==> src/rtl/glitc_config_ctrl_if.sv <==
// Register-bus bundle between the TISC host and the GLITC configuration sequencer.
// Member names follow the slave's view (_i into the sequencer, _o out of it).
interface glitc_config_ctrl_if;
  logic        cyc_i;
  logic        stb_i;
  logic        we_i;
  logic [31:0] dat_i;
  logic [31:0] dat_o;
  logic        ack_o;

  modport master (output cyc_i, stb_i, we_i, dat_i, input dat_o, ack_o);
  modport slave  (input cyc_i, stb_i, we_i, dat_i, output dat_o, ack_o);
endinterface

==> src/rtl/glitc_config_ctrl.sv <==
// Configuration sequencer for the four GLITC FPGAs: PROGRAM_B/INIT_B pulses, DONE wait, gready.
// Optional macro GLITC_CFG_AUTORETRY_EN: one automatic reprogram after a LOAD timeout.
module glitc_config_ctrl #(
  parameter int unsigned PROG_CYCLES  = 64,
  parameter int unsigned INIT_CYCLES  = 32,
  parameter int unsigned TIMEOUT_BITS = 24
) (
  input  logic                      clk_i,
  input  logic                      rst_n_i,
  glitc_config_ctrl_if.slave        bus,
  input  logic [3:0]                done_i,
  input  logic [3:0]                init_b_i,
  output logic [3:0]                program_b_o,
  output logic [3:0]                init_b_oe_o,
  output logic [3:0]                gready_o
);

  localparam int unsigned N_CH   = 4;
  localparam int unsigned PROG_W = (PROG_CYCLES > 1) ? $clog2(PROG_CYCLES) : 1;
  localparam int unsigned INIT_W = (INIT_CYCLES > 1) ? $clog2(INIT_CYCLES) : 1;
  localparam int unsigned PI_W   = (PROG_W > INIT_W) ? PROG_W : INIT_W;
  localparam int unsigned CNT_W  = (PI_W > TIMEOUT_BITS) ? PI_W : TIMEOUT_BITS;

  localparam logic [CNT_W-1:0] PROG_LOAD = CNT_W'(PROG_CYCLES - 1);
  localparam logic [CNT_W-1:0] INIT_LOAD = CNT_W'(INIT_CYCLES - 1);
  localparam logic [CNT_W-1:0] TMO_LOAD  = CNT_W'({TIMEOUT_BITS{1'b1}});

  typedef enum logic [2:0] {
    ST_UNCONF,
    ST_PROG,
    ST_INIT,
    ST_LOAD,
    ST_READY,
    ST_ERROR
  } state_t;

  logic            r_ack;
  logic            r_served;
  logic [31:0]     r_dat;
  logic [N_CH-1:0] r_wr_start;
  logic [N_CH-1:0] r_wr_abort;
  logic [N_CH-1:0] r_done_s1;
  logic [N_CH-1:0] r_done_s2;
  logic [N_CH-1:0] r_init_s1;
  logic [N_CH-1:0] r_init_s2;

  logic            w_req;
  logic [N_CH-1:0] w_busy;
  logic [N_CH-1:0] w_err;
  logic [N_CH-1:0] w_retry;
  logic            w_unused;

  // A request is served once; it re-arms only when cyc/stb drops.
  assign w_req    = bus.cyc_i && bus.stb_i && !r_served;
  assign w_unused = ^bus.dat_i[31:8];

  assign bus.ack_o = r_ack;
  assign bus.dat_o = r_dat;

  // Bus handshake, write-mask capture, pin synchronizers and status register.
  always_ff @(posedge clk_i or negedge rst_n_i) begin
    if (!rst_n_i) begin
      r_ack      <= 1'b0;
      r_served   <= 1'b0;
      r_dat      <= 32'h0;
      r_wr_start <= '0;
      r_wr_abort <= '0;
      r_done_s1  <= '0;
      r_done_s2  <= '0;
      r_init_s1  <= '0;
      r_init_s2  <= '0;
    end else begin
      r_ack      <= w_req;
      r_served   <= bus.cyc_i && bus.stb_i;
      r_wr_start <= (w_req && bus.we_i) ? bus.dat_i[3:0] : 4'h0;
      r_wr_abort <= (w_req && bus.we_i) ? bus.dat_i[7:4] : 4'h0;
      r_done_s1  <= done_i;
      r_done_s2  <= r_done_s1;
      r_init_s1  <= init_b_i;
      r_init_s2  <= r_init_s1;
      r_dat      <= {8'h00, w_retry, r_init_s2, r_done_s2, w_err, w_busy, gready_o};
    end
  end

  for (genvar g = 0; g < N_CH; g++) begin : g_ch
    state_t           r_state;
    state_t           w_state_nx;
    logic [CNT_W-1:0] r_cnt;
    logic [CNT_W-1:0] w_cnt_nx;
    logic             r_pb;
    logic             r_oe;
    logic             r_gr;
    logic             w_timeout;
`ifdef GLITC_CFG_AUTORETRY_EN
    logic             r_retry;
    logic             w_retry_nx;
`endif

    // Pin outputs are decoded from the next state so they move with the state register.
    always_ff @(posedge clk_i or negedge rst_n_i) begin
      if (!rst_n_i) begin
        r_state <= ST_UNCONF;
        r_cnt   <= '0;
        r_pb    <= 1'b1;
        r_oe    <= 1'b0;
        r_gr    <= 1'b0;
`ifdef GLITC_CFG_AUTORETRY_EN
        r_retry <= 1'b0;
`endif
      end else begin
        r_state <= w_state_nx;
        r_cnt   <= w_cnt_nx;
        r_pb    <= (w_state_nx != ST_PROG);
        r_oe    <= (w_state_nx == ST_PROG) || (w_state_nx == ST_INIT);
        r_gr    <= (w_state_nx == ST_READY);
`ifdef GLITC_CFG_AUTORETRY_EN
        r_retry <= w_retry_nx;
`endif
      end
    end

    always_comb begin
      w_state_nx = r_state;
      w_cnt_nx   = r_cnt;
      w_timeout  = 1'b0;
`ifdef GLITC_CFG_AUTORETRY_EN
      w_retry_nx = r_retry;
`endif
      if (r_wr_abort[g]) begin
        w_state_nx = ST_UNCONF;
        w_cnt_nx   = '0;
`ifdef GLITC_CFG_AUTORETRY_EN
        w_retry_nx = 1'b0;
`endif
      end else if (r_wr_start[g]) begin
        w_state_nx = ST_PROG;
        w_cnt_nx   = PROG_LOAD;
`ifdef GLITC_CFG_AUTORETRY_EN
        w_retry_nx = 1'b0;
`endif
      end else begin
        case (r_state)
          ST_PROG: begin
            if (r_cnt == '0) begin
              w_state_nx = ST_INIT;
              w_cnt_nx   = INIT_LOAD;
            end else begin
              w_cnt_nx = r_cnt - CNT_W'(1);
            end
          end
          ST_INIT: begin
            if (r_cnt == '0) begin
              w_state_nx = ST_LOAD;
              w_cnt_nx   = TMO_LOAD;
            end else begin
              w_cnt_nx = r_cnt - CNT_W'(1);
            end
          end
          // DONE is checked ahead of the timeout so a coincident DONE wins.
          ST_LOAD: begin
            if (r_done_s2[g]) begin
              w_state_nx = ST_READY;
            end else if (r_cnt <= CNT_W'(1)) begin
              w_timeout = 1'b1;
            end else begin
              w_cnt_nx = r_cnt - CNT_W'(1);
            end
          end
          ST_READY: begin
            if (!r_done_s2[g]) begin
              w_state_nx = ST_ERROR;
            end
          end
          default: ;
        endcase
        if (w_timeout) begin
`ifdef GLITC_CFG_AUTORETRY_EN
          if (!r_retry) begin
            w_state_nx = ST_PROG;
            w_cnt_nx   = PROG_LOAD;
            w_retry_nx = 1'b1;
          end else begin
            w_state_nx = ST_ERROR;
          end
`else
          w_state_nx = ST_ERROR;
`endif
        end
      end
    end

    assign program_b_o[g] = r_pb;
    assign init_b_oe_o[g] = r_oe;
    assign gready_o[g]    = r_gr;
    assign w_busy[g]      = (r_state == ST_PROG) || (r_state == ST_INIT) || (r_state == ST_LOAD);
    assign w_err[g]       = (r_state == ST_ERROR);
`ifdef GLITC_CFG_AUTORETRY_EN
    assign w_retry[g]     = r_retry;
`else
    assign w_retry[g]     = 1'b0;
`endif
  end

endmodule

==> src/flat_wrapper.sv <==
// flat-port wrapper written by rule: the top's interface ports become plain ports
module glitc_config_ctrl_flat 
#(
  parameter int unsigned PROG_CYCLES  = 64,
  parameter int unsigned INIT_CYCLES  = 32,
  parameter int unsigned TIMEOUT_BITS = 24
)
  (clk_i, rst_n_i, done_i, init_b_i, program_b_o, init_b_oe_o, gready_o, bus_cyc_i, bus_stb_i, bus_we_i, bus_dat_i, bus_dat_o, bus_ack_o);
  glitc_config_ctrl_if bus_i ();
  input  logic clk_i;
  input  logic rst_n_i;
  input  logic [3:0] done_i;
  input  logic [3:0] init_b_i;
  output logic [3:0] program_b_o;
  output logic [3:0] init_b_oe_o;
  output logic [3:0] gready_o;
  input wire logic [$bits(bus_i.cyc_i)-1:0] bus_cyc_i;
  input wire logic [$bits(bus_i.stb_i)-1:0] bus_stb_i;
  input wire logic [$bits(bus_i.we_i)-1:0] bus_we_i;
  input wire logic [$bits(bus_i.dat_i)-1:0] bus_dat_i;
  output wire logic [$bits(bus_i.dat_o)-1:0] bus_dat_o;
  output wire logic [$bits(bus_i.ack_o)-1:0] bus_ack_o;
  assign bus_i.cyc_i = bus_cyc_i;
  assign bus_i.stb_i = bus_stb_i;
  assign bus_i.we_i = bus_we_i;
  assign bus_i.dat_i = bus_dat_i;
  assign bus_dat_o = bus_i.dat_o;
  assign bus_ack_o = bus_i.ack_o;
  glitc_config_ctrl #(.PROG_CYCLES(PROG_CYCLES), .INIT_CYCLES(INIT_CYCLES), .TIMEOUT_BITS(TIMEOUT_BITS)) u_core (.clk_i(clk_i), .rst_n_i(rst_n_i), .bus(bus_i), .done_i(done_i), .init_b_i(init_b_i), .program_b_o(program_b_o), .init_b_oe_o(init_b_oe_o), .gready_o(gready_o));
endmodule
==> config.mk <==
export PLATFORM = asap7
export DESIGN_NAME = glitc_config_ctrl_flat
export DESIGN_NICKNAME = d
export VERILOG_FILES = /design/src/rtl/glitc_config_ctrl_if.sv /design/src/rtl/glitc_config_ctrl.sv /design/src/flat_wrapper.sv
export SDC_FILE = /design/constraint.sdc
export NUM_CORES = 1
export LEC_CHECK = 0
export ABC_AREA = 1
export BUFFER_PORTS_ARGS = -buffer_cell BUFx2_ASAP7_75t_R
export CAP_MARGIN = 10
export CORE_ASPECT_RATIO = 1.75
export CORE_MARGIN = 1
export CORE_UTILIZATION = 49
export CORNER = BC
export DETAILED_ROUTE_END_ITERATION = 16
export GPL_TIMING_DRIVEN = 0
export PLACE_DENSITY = 0.69
export REMOVE_ABC_BUFFERS = 1
export SLEW_MARGIN = 20
export SYNTH_ARGS = -nofsm -noshare
export SYNTH_HDL_FRONTEND = slang
export SYNTH_SLANG_ARGS = --single-unit
export TNS_END_PERCENT = 1
==> constraint.sdc <==
# times in ps, capacitances in fF
create_clock -name clk_i -period 650 [get_ports clk_i]
set_clock_uncertainty 10 [all_clocks]
set_input_delay 162.5 -clock clk_i [delete_from_list [all_inputs] [get_ports clk_i]]
set_output_delay 162.5 -clock clk_i [all_outputs]
set_load 2 [all_outputs]
==> results of run 1 <==
[metrics by stage]
stage	std cells	utilization, %
floorplan	1243	-
global placement	1466	53.87
detailed placement	1471	54.30
CTS	1503	57.02
global route	1503	57.02
finish	1503	57.02
[worst max path at each step]
stage	startpoint	end	slack, ps	depth (start not counted)
2_1_floorplan	u_core.g_ch[1].r_cnt[0]	u_core.g_ch[1].r_cnt[9]	292	8
3_3_place_gp	rst_n_i	u_core.g_ch[2].r_pb	166	1
3_5_place_dp	u_core.g_ch[2].r_cnt[0]	u_core.g_ch[2].r_cnt[6]	311	9
4_1_cts	u_core.g_ch[2].r_cnt[0]	u_core.g_ch[2].r_cnt[17]	306	9
5_1_grt	u_core.g_ch[2].r_cnt[0]	u_core.g_ch[2].r_cnt[17]	288	9
6_report	u_core.g_ch[2].r_cnt[0]	u_core.g_ch[2].r_cnt[17]	301	9
[cell type report]
| type | instances | area share (%) |
|---|---|---|
| clock buffer | 17 | 3.066 |
| clock inverter | 15 | 1.710 |
| inverter | 162 | 4.144 |
| multi-input combinational | 737 | 44.39 |
| sequential | 166 | 36.35 |
| tap | 170 | 2.863 |
| tie | 178 | 4.497 |
| timing repair buffer | 58 | 2.981 |
[power by group]
group	switching, mW	internal (mW)	total, mW
logic	0.718	0.521	1.24
clock network	0.194	0.253	0.447
registers	0.159	0.486	0.646
[worst reg2reg max path, stage delays in order (launching register included)]
cell	delay, ps
DFFASRHQNx1	53
NAND2x1	27
INVx2	13
NAND2x1	20
NOR2x2	25
OAI21x1	22
NAND2x1	10
OAI21x1	92
OR2x2	59
OAI21x1	8
[per-layer routing]
metal	part of all wire, %	vias to the layer above	global-route usage, %
M3	57	306	18.94
M1	-	3790	-
M6	0	0	0
M7	0	-	0
M2	35	5424	16.18
M4	5.1	59	1.593
M5	2.8	0	2.910
[cells in the mapped netlist, drive strengths merged]
cell type / number
OR3: 2
OR4: 8
AND2: 44
NAND2: 155
AND3: 47
OA21: 32
NOR3: 23
XOR2: 24
AOI21: 55
NOR2: 125
AO21: 64
DFFASRHQN: 166
XNOR2: 13
OA211: 1
NAND3: 18
BUF: 57
AO22: 2
AOI211: 2
OAI22: 13
AO221: 1
TIELO: 1
OR5: 2
INV: 162
OAI21: 77
AND4: 18
OR2: 11
TIEHI: 1
[kinds of logic after synthesis]
| group | Yosys count | synth area share, % |
|---|---|---|
| compound gates | 247 | 17.80 |
| simple gates | 453 | 28.91 |
| xor+xnor | 37 | 3.909 |
| buf+inv | 219 | 7.875 |
| flops | 166 | 41.45 |
| other cells | 2 | 0.05762 |
==> out/metrics.cfg, run 1 <==
[status]
status=complete, no violations

[sta]
timing_worst_slew_pin_value_ps=243.0
report.final.setup_viol=0
hold_ws_ps=17.86
finalHoldViolCount=0
slew_headroom_pct=24.08
setup_ws_ps=301.5
post-route-min-period_ps=348.5
timing.final.crit_share_pct=53.62
slew_viol_final=0
setup-tns-final_ps=0
rsz0062_at_grt=no
max_clock_freq_mhz=2869

[routing]
finalWirelength_mm=2.479
avgViaCountPerCell=6.373
drtIter0Drc=176
m4RoutedLength_um=127
post_drt_wl_per_cell_um=1.649
post-route-drc-count=0
routed_m2_length_um=864
num_vias=9579
first_pass_iteration_count_of_the_detailed_router=4
wl_m3_mm=1.417
antenna_violating_nets_post_route=0

[worst_setup_path]
cp_data_arrival_time_ps=389
critPathMaxStageDelay_ps=91
timing.critical_path.max_delay_family=compound AO/OA/AOI/OAI gates
crit_path_required_time_ps=690
critPathKind=flip-flop to flip-flop
worst_path_max_delay_cell=OAI21x1
rr_startpoint=u_core.g_ch[2].r_cnt[0]
critPathLaunchType=flip-flop
crit_path_end_kind=flip-flop
critical_path.max_fanout=36
crit_buf_inv=1
path_cells=NAND2x1 > INVx2 > NAND2x1 > NOR2x2 > OAI21x1 > NAND2x1 > OAI21x1 > OR2x2 > OAI21x1
reg2reg_depth=9
worst-r2r-setup-slack_ps=301
rr_endpoint=u_core.g_ch[2].r_cnt[17]

[global_routing]
first_global_vias=9123
maximum_number_of_pins_on_one_net_before_global_route_repair=64
grt_first_pass_wirelength_mm=4.172
gr-total-overflow=0
globalRouteTotalUtil_pct=8.210

[logic_synthesis]
synth.ff_latch_count=166
synthDominantAreaCellType=DFFASRHQNx1
post_synth.cell_area_avg_um2=0.1351
synth.yosys.seq_area_share_pct=41.45
yosys_warnings=1
netlist.area_leader.share_pct=41.45
syn_inst=1124
synthTopCellsByArea=DFFASRHQNx1 (41%), NAND2x1 (8.6%), NOR2x1 (7.0%)
netlist_area_um2=151.8
yosys_cell_types=36

[finish]
seq_area_um2=62.93
num-nets-final=1365
layout.cell_area.non_filler_um2=173.1
most-common-layout-cells=DFFASRHQNx1 (166), TIEHIx1 (166), INVx1 (158), NAND2x1 (149), NOR2x1 (122)
share_of_cells_above_drive_strength_1_pct=17.18
antennaDiodeCount=0
filler_cell_count=1671
multiInputGateArea_um2=76.85
number_of_flip_flops_in_the_largest_register=96
largest-register=u_core.g_ch.r_cnt
area_growth_pct=14.03

[clocking]
hold_buffers=0
cts_inserted_buffers=17
cts-htree-levels=4
cts-root-buf=BUFx8
worst_setup_hold_path_clk_slew_ps=11
clock_tree_from_tritoncts=done
cts.repair_timing.setup_buffer_count=0
clk-insertion-delay-late_ps=61
ctsLongestPathBuffers=2
post_cts.resized_instances=0
tritoncts_num_sinks=166

[placed_design]
gp_congestion=0.5538
dpl_cell_area_um2=164.9
pre_cts_slack_ps=310.9
place_hpwl_mm=1.861
port_buffers=53

[power]
power.density_mw_per_mm2=13470
total_design_power_mw=2.332
vdd_ir_max_uv=3411
p_leak_nw=86.66

[die]
die_h_um=25.29
chipWidth_um=15.31
io_pins=90
initial_core_util_pct=50.00
die_area_um2=387.0
number_of_placement_rows=85
core_area_um2=303.6

[worst_hold_path]
holdCritStartpoint=u_core.r_init_s1[1]
whs_endpoint=u_core.r_init_s2[1]
min-delay-path-class=flip-flop to flip-flop
whs_path_depth=1

[job]
timing.max_cap.violations=0

(Power assumes the default switching activity.)
==> run 2: changes to the inputs <==
Settings changed: ABC_AREA 1 to 0, PLACE_DENSITY 0.69 to 0.7.
Clock period 650 ps to 340 ps, I/O delays scaled along.
==> run 2 against run 1 <==
Sequential power is 87% higher. Highest routed layer unchanged. Worst hold slack worse by 10 ps. Final area is 17% lower. Clock power is 41% higher. Sequential share of layout area is 7.7 points higher. Synthesized area is 17% lower. Combinational power is 27% higher. Largest cell class is now registers. Non-clock buffer count is 2 lower.
==> out/metrics.cfg, run 2 <==
[power]
vdd_ir_max_uv=5993
power.density_mw_per_mm2=23880
total_design_power_mw=3.415
p_leak_nw=69.10

[sta]
rsz0062_at_grt=no
slew_headroom_pct=67.75
setup_ws_ps=11.45
slew_viol_final=0
timing.final.crit_share_pct=96.63
timing_worst_slew_pin_value_ps=103.2
finalHoldViolCount=0
report.final.setup_viol=0
max_clock_freq_mhz=3044
post-route-min-period_ps=328.6
hold_ws_ps=7.415

[clocking]
cts-htree-levels=4
clock_tree_from_tritoncts=done
cts_inserted_buffers=17
ctsLongestPathBuffers=2
cts.repair_timing.setup_buffer_count=0
hold_buffers=0
clk-insertion-delay-late_ps=65
cts-root-buf=BUFx4
tritoncts_num_sinks=166
worst_setup_hold_path_clk_slew_ps=14
post_cts.resized_instances=1

[global_routing]
first_global_vias=7552
maximum_number_of_pins_on_one_net_before_global_route_repair=60
grt_first_pass_wirelength_mm=3.447
globalRouteTotalUtil_pct=7.983
gr-total-overflow=0

[worst_hold_path]
min-delay-path-class=input port to flip-flop
whs_path_depth=1
holdCritStartpoint=init_b_i[0]
whs_endpoint=u_core.r_init_s1[0]

[worst_setup_path]
worst-r2r-setup-slack_ps=11
critPathKind=flip-flop to flip-flop
critPathLaunchType=flip-flop
crit_path_end_kind=flip-flop
critPathMaxStageDelay_ps=62
worst_path_max_delay_cell=AO221x2
rr_endpoint=u_core.g_ch[2].r_cnt[23]
path_cells=AND5x1 > AND5x1 > AOI21x1 > AO221x2 > AND5x1 > XNOR2x2 > AND2x2
timing.critical_path.max_delay_family=simple AND/OR/NAND/NOR gates
crit_path_required_time_ps=381
cp_data_arrival_time_ps=370
crit_buf_inv=0
rr_startpoint=u_core.g_ch[2].r_cnt[8]
crit_path_frequent_cell=AND5x1
reg2reg_depth=7
critical_path.max_fanout=30

[logic_synthesis]
post_synth.cell_area_avg_um2=0.1518
synth_top_cells_by_count=DFFASRHQNx1 (166), INVx1 (95), AND3x1 (64)
synth.ff_latch_count=166
yosys_cell_types=41
asyncSetResetFlopFracSynth_pct=100.0
netlist.area_leader.share_pct=50.13
netlist_area_um2=125.5
synthTopCellsByArea=DFFASRHQNx1 (50%), OA21x2 (4.8%), AND3x1 (4.5%)
synthDominantAreaCellType=DFFASRHQNx1
synth.yosys.seq_area_share_pct=50.13
yosys_warnings=1
most_common_cell_in_the_synthesized_netlist=DFFASRHQNx1
syn_inst=827
main_synth_ff_type=DFFASRHQNx1

[die]
io_pins=90
die_h_um=23.17
chipWidth_um=14.10
number_of_placement_rows=78
initial_core_util_pct=49.50
core_area_um2=253.6
die_area_um2=326.7

[status]
status=complete, no violations

[routing]
avgViaCountPerCell=6.648
post_drt_wl_per_cell_um=1.716
antenna_violating_nets_post_route=0
m4RoutedLength_um=129
post-route-drc-count=0
wl_m3_mm=1.153
drtIter0Drc=219
routed_m2_length_um=708
finalWirelength_mm=2.042
first_pass_iteration_count_of_the_detailed_router=4
num_vias=7911

[finish]
largest-register=u_core.g_ch.r_cnt
share_of_cells_above_drive_strength_1_pct=25.92
num-nets-final=1066
final_cell_count_no_fill=1190
number_of_flip_flops_in_the_largest_register=96
layout.cell_area.non_filler_um2=143.0
antennaDiodeCount=0
filler_cell_count=1366
most-common-layout-cells=DFFASRHQNx1 (166), TIEHIx1 (166), INVx1 (95), AND3x1 (64), OA21x2 (59)
area_growth_pct=13.90

[placed_design]
gp_congestion=0.5278
pre_cts_slack_ps=-19.91
dpl_cell_area_um2=138.1
place_inst=1158
port_buffers=53
place_hpwl_mm=1.474

[job]
timing.max_cap.violations=0

==> run 2: cell types whose count changed after synthesis, moves of 20 or more <==
cell     change
INVx1       -63
NOR3x1      -21
XOR2x2      -20
AND5x1      +21
AOI21x1     -28
AND4x1      +25
XNOR2x2     +21
AO21x1      -26
OA21x2      +27
NOR2x1      -93
NAND2x1    -114
OAI21x1     -56
==> run 2: worst max path at each step <==
stage | startpoint | to | slack, ps | cells after the start
6_report | u_core.g_ch[2].r_cnt[8] | u_core.g_ch[2].r_cnt[23] | 11 | 7
5_1_grt | u_core.g_ch[2].r_cnt[8] | u_core.g_ch[2].r_cnt[23] | 4 | 7
4_1_cts | u_core.g_ch[2].r_cnt[8] | u_core.g_ch[2].r_cnt[23] | 16 | 7
3_5_place_dp | u_core.g_ch[2].r_cnt[8] | u_core.g_ch[2].r_cnt[23] | -20 | 7
3_3_place_gp | rst_n_i | u_core.g_ch[3].r_pb | -65 | 1
2_1_floorplan | u_core.g_ch[2].r_cnt[8] | u_core.g_ch[2].r_cnt[23] | 9 | 7
==> run 2: through the flow <==
step / util, % / setup TNS, ps
floorplan: - / 0
global placement: 54.05 / -252.1
detailed placement: 54.44 / -62.77
CTS: 56.38 / 0
global route: 56.38 / 0
finish: 56.38 / 0
==> run 2: logic make-up after synthesis <==
group	share of synthesized area [%]
AOI/OAI and AO/OA	16.70
and+or+nand+nor	21.29
DFF	50.13
buffers and inverters	6.957
xor gates and xnor gates	4.855
other	0.06969
==> run 2: area by class of cell <==
type | count | area (um2) | share of cell area, %
multi-input cells | 507 | 53.80 | 37.63
flip-flops and latches | 166 | 62.93 | 44.01
clock inverters | 12 | 1.123 | 0.7852
well taps | 156 | 4.549 | 3.181
tie cells | 178 | 7.786 | 5.445
repair buffers | 56 | 4.855 | 3.396
inverters | 95 | 4.155 | 2.906
clock buffers | 20 | 3.791 | 2.651
==> run 2: routing by layer <==
metal	global-route usage [%]	share of wire, %	vias to the layer above
M4	2.151	6.3	56
M1	-	-	3037
M6	0	0	0
M5	2.333	2.4	0
M7	0	0	-
M2	16.24	35	4531
M3	18.00	56	287
==> run 2: report_power, final <==
part,internal [mW],switching (mW)
Sequential,0.938,0.269
Clock,0.332,0.299
Combinational,0.786,0.792
==> run 2: worst reg2reg max path: cells and delay by family, from the launching register on <==
family | cells | stage delay, ps
xor gates and xnor gates | 1 | 22
AOI/OAI and AO/OA | 2 | 80
DFF | 1 | 54
and+or+nand+nor | 4 | 151
==> run 3: changes to the inputs <==
Settings changed: BUFFER_PORTS_ARGS -buffer_cell BUFx2_ASAP7_75t_R to not set, DONT_BUFFER_PORTS set to 1, PLACE_DENSITY 0.7 to 0.66.
==> run 3 against run 2 <==
Clock power increased by 4.6%. Final area decreased by 2.3%. Cell count decreased by 3.6%. Critical endpoint unchanged. Critical path depth unchanged.
==> out/metrics.cfg, run 3 (synthesized netlist as in run 2, its figures left out) <==
[worst_setup_path]
crit_path_end_kind=flip-flop
timing.critical_path.max_delay_family=simple AND/OR/NAND/NOR gates
crit_path_required_time_ps=379
reg2reg_depth=7
critPathMaxStageDelay_ps=64
critPathKind=flip-flop to flip-flop
crit_path_frequent_cell=AND5x1
path_cells=AND5x1 > AND5x1 > AOI21x1 > AO221x2 > AND5x1 > XNOR2x2 > AND2x2
crit_buf_inv=0
cp.depth=7
worst_path_max_delay_cell=AO221x2
critPathLaunchType=flip-flop
cp_data_arrival_time_ps=367
critical_path.max_fanout=30

[sta]
max_clock_freq_mhz=3053
rsz0062_at_grt=no
timing_worst_slew_pin_value_ps=257.1
timing.final.crit_share_pct=96.34
setup-tns-final_ps=0
report.final.setup_viol=0
slew_headroom_pct=19.67
slew_viol_final=0
post-route-min-period_ps=327.6
finalHoldViolCount=0

[finish]
largest-register=u_core.g_ch.r_cnt
filler_cell_count=1386
number_of_flip_flops_in_the_largest_register=96
share_of_cells_above_drive_strength_1_pct=22.70
most-common-layout-cells=DFFASRHQNx1 (166), TIEHIx1 (166), INVx1 (95), AND3x1 (64), OA21x2 (59)
area_growth_pct=11.30
layout.cell_area.non_filler_um2=139.7
num-nets-final=1023
antennaDiodeCount=0
final_core_utilization_pct=55.09
final_cell_count_no_fill=1147

[clocking]
clock_tree_from_tritoncts=done
cts-htree-levels=4
worst_setup_hold_path_clk_slew_ps=14
cts_inserted_buffers=17
clk-insertion-delay-late_ps=67
cts-root-buf=BUFx4
ctsLongestPathBuffers=2
cts.repair_timing.setup_buffer_count=0
tritoncts_num_sinks=166

[die]
core_area_um2=253.6
die_area_um2=326.7
number_of_placement_rows=78
die_h_um=23.17
io_pins=90
initial_core_util_pct=49.50
chipWidth_um=14.10

[placed_design]
place_hpwl_mm=1.435
dpl_cell_area_um2=133.2
port_buffers=0
place_inst=1102
gp_congestion=0.5427

[routing]
finalWirelength_mm=2.114
num_vias=7874
avgViaCountPerCell=6.865
antenna_violating_nets_post_route=0
post-route-drc-count=0
first_pass_iteration_count_of_the_detailed_router=4
drtIter0Drc=141
post_drt_wl_per_cell_um=1.843

[worst_hold_path]
whs_path_depth=1
min-delay-path-class=input port to flip-flop

[power]
p_leak_nw=66.34
power.density_mw_per_mm2=24200
total_design_power_mw=3.381
vdd_ir_max_uv=5452

[global_routing]
maximum_number_of_pins_on_one_net_before_global_route_repair=112
grt_first_pass_wirelength_mm=3.492
globalRouteTotalUtil_pct=8.276
gr-total-overflow=0
first_global_vias=7417

[status]
status=complete, no violations

[job]
timing.max_cap.violations=0

==> run 3: changes by cell type in the layout (fill, tap and decap cells not counted), sizes merged <==
cell	before	now
BUF	76	33
CKINVDC	0	2
INV	107	105
==> run 3: routing by layer <==
layer / wire length (um) / track usage (%) / vias to the layer above
M1: - / - / 2951
M4: 143 / 2.360 / 55
M6: 0 / 0 / 0
M7: 0 / 0 / -
M2: 745 / 17.07 / 4518
M5: 57 / 2.658 / 0
M3: 1167 / 18.19 / 350
==> run 3: final cells by class <==
cell class | instances | area (um2) | area share (%)
Clock buffer | 20 | 4.068 | 2.911
Clock inverter | 12 | 1.487 | 1.064
Inverter | 95 | 4.155 | 2.974
Multi-Input combinational cell | 507 | 53.80 | 38.51
Sequential cell | 166 | 62.93 | 45.04
Tap cell | 156 | 4.549 | 3.256
Tie cell | 178 | 7.786 | 5.572
Timing Repair Buffer | 13 | 0.9477 | 0.6783
==> run 3: through the flow <==
stage               setup slack, ps  hold slack (ps)
floorplan                     9.459            20.83
global placement             -17.21            20.95
detailed placement           -16.62            21.09
CTS                           16.63            2.725
global route                  5.346           0.1689
finish                        12.44            4.972
==> run 3: report_power, final <==
group / leakage [nW] / internal (mW) / switching (mW)
Sequential: 18.1 / 0.939 / 0.266
Clock: 4.70 / 0.360 / 0.300
Combinational: 43.6 / 0.749 / 0.768
==> run 3: worst paths after layout <==
check / start / to / slack (ps)
max in group asynchronous: rst_n_i / u_core.g_ch[2].r_pb / 200
min in group asynchronous: rst_n_i / u_core.g_ch[0].r_cnt[3] / 9
min: bus_we_i / u_core.r_wr_abort[1] / 5
min reg2reg: u_core.r_init_s1[3] / u_core.r_init_s2[3] / 17
max: u_core.g_ch[2].r_cnt[8] / u_core.g_ch[2].r_cnt[23] / 12
max reg2reg: u_core.g_ch[2].r_cnt[8] / u_core.g_ch[2].r_cnt[23] / 12
==> run 3: repair_timing <==
item	4_1_cts	5_1_grt
hold buffers	12	1
gates resized for setup	1	0
hold endpoints to repair	35	1
setup endpoints to repair	8	0
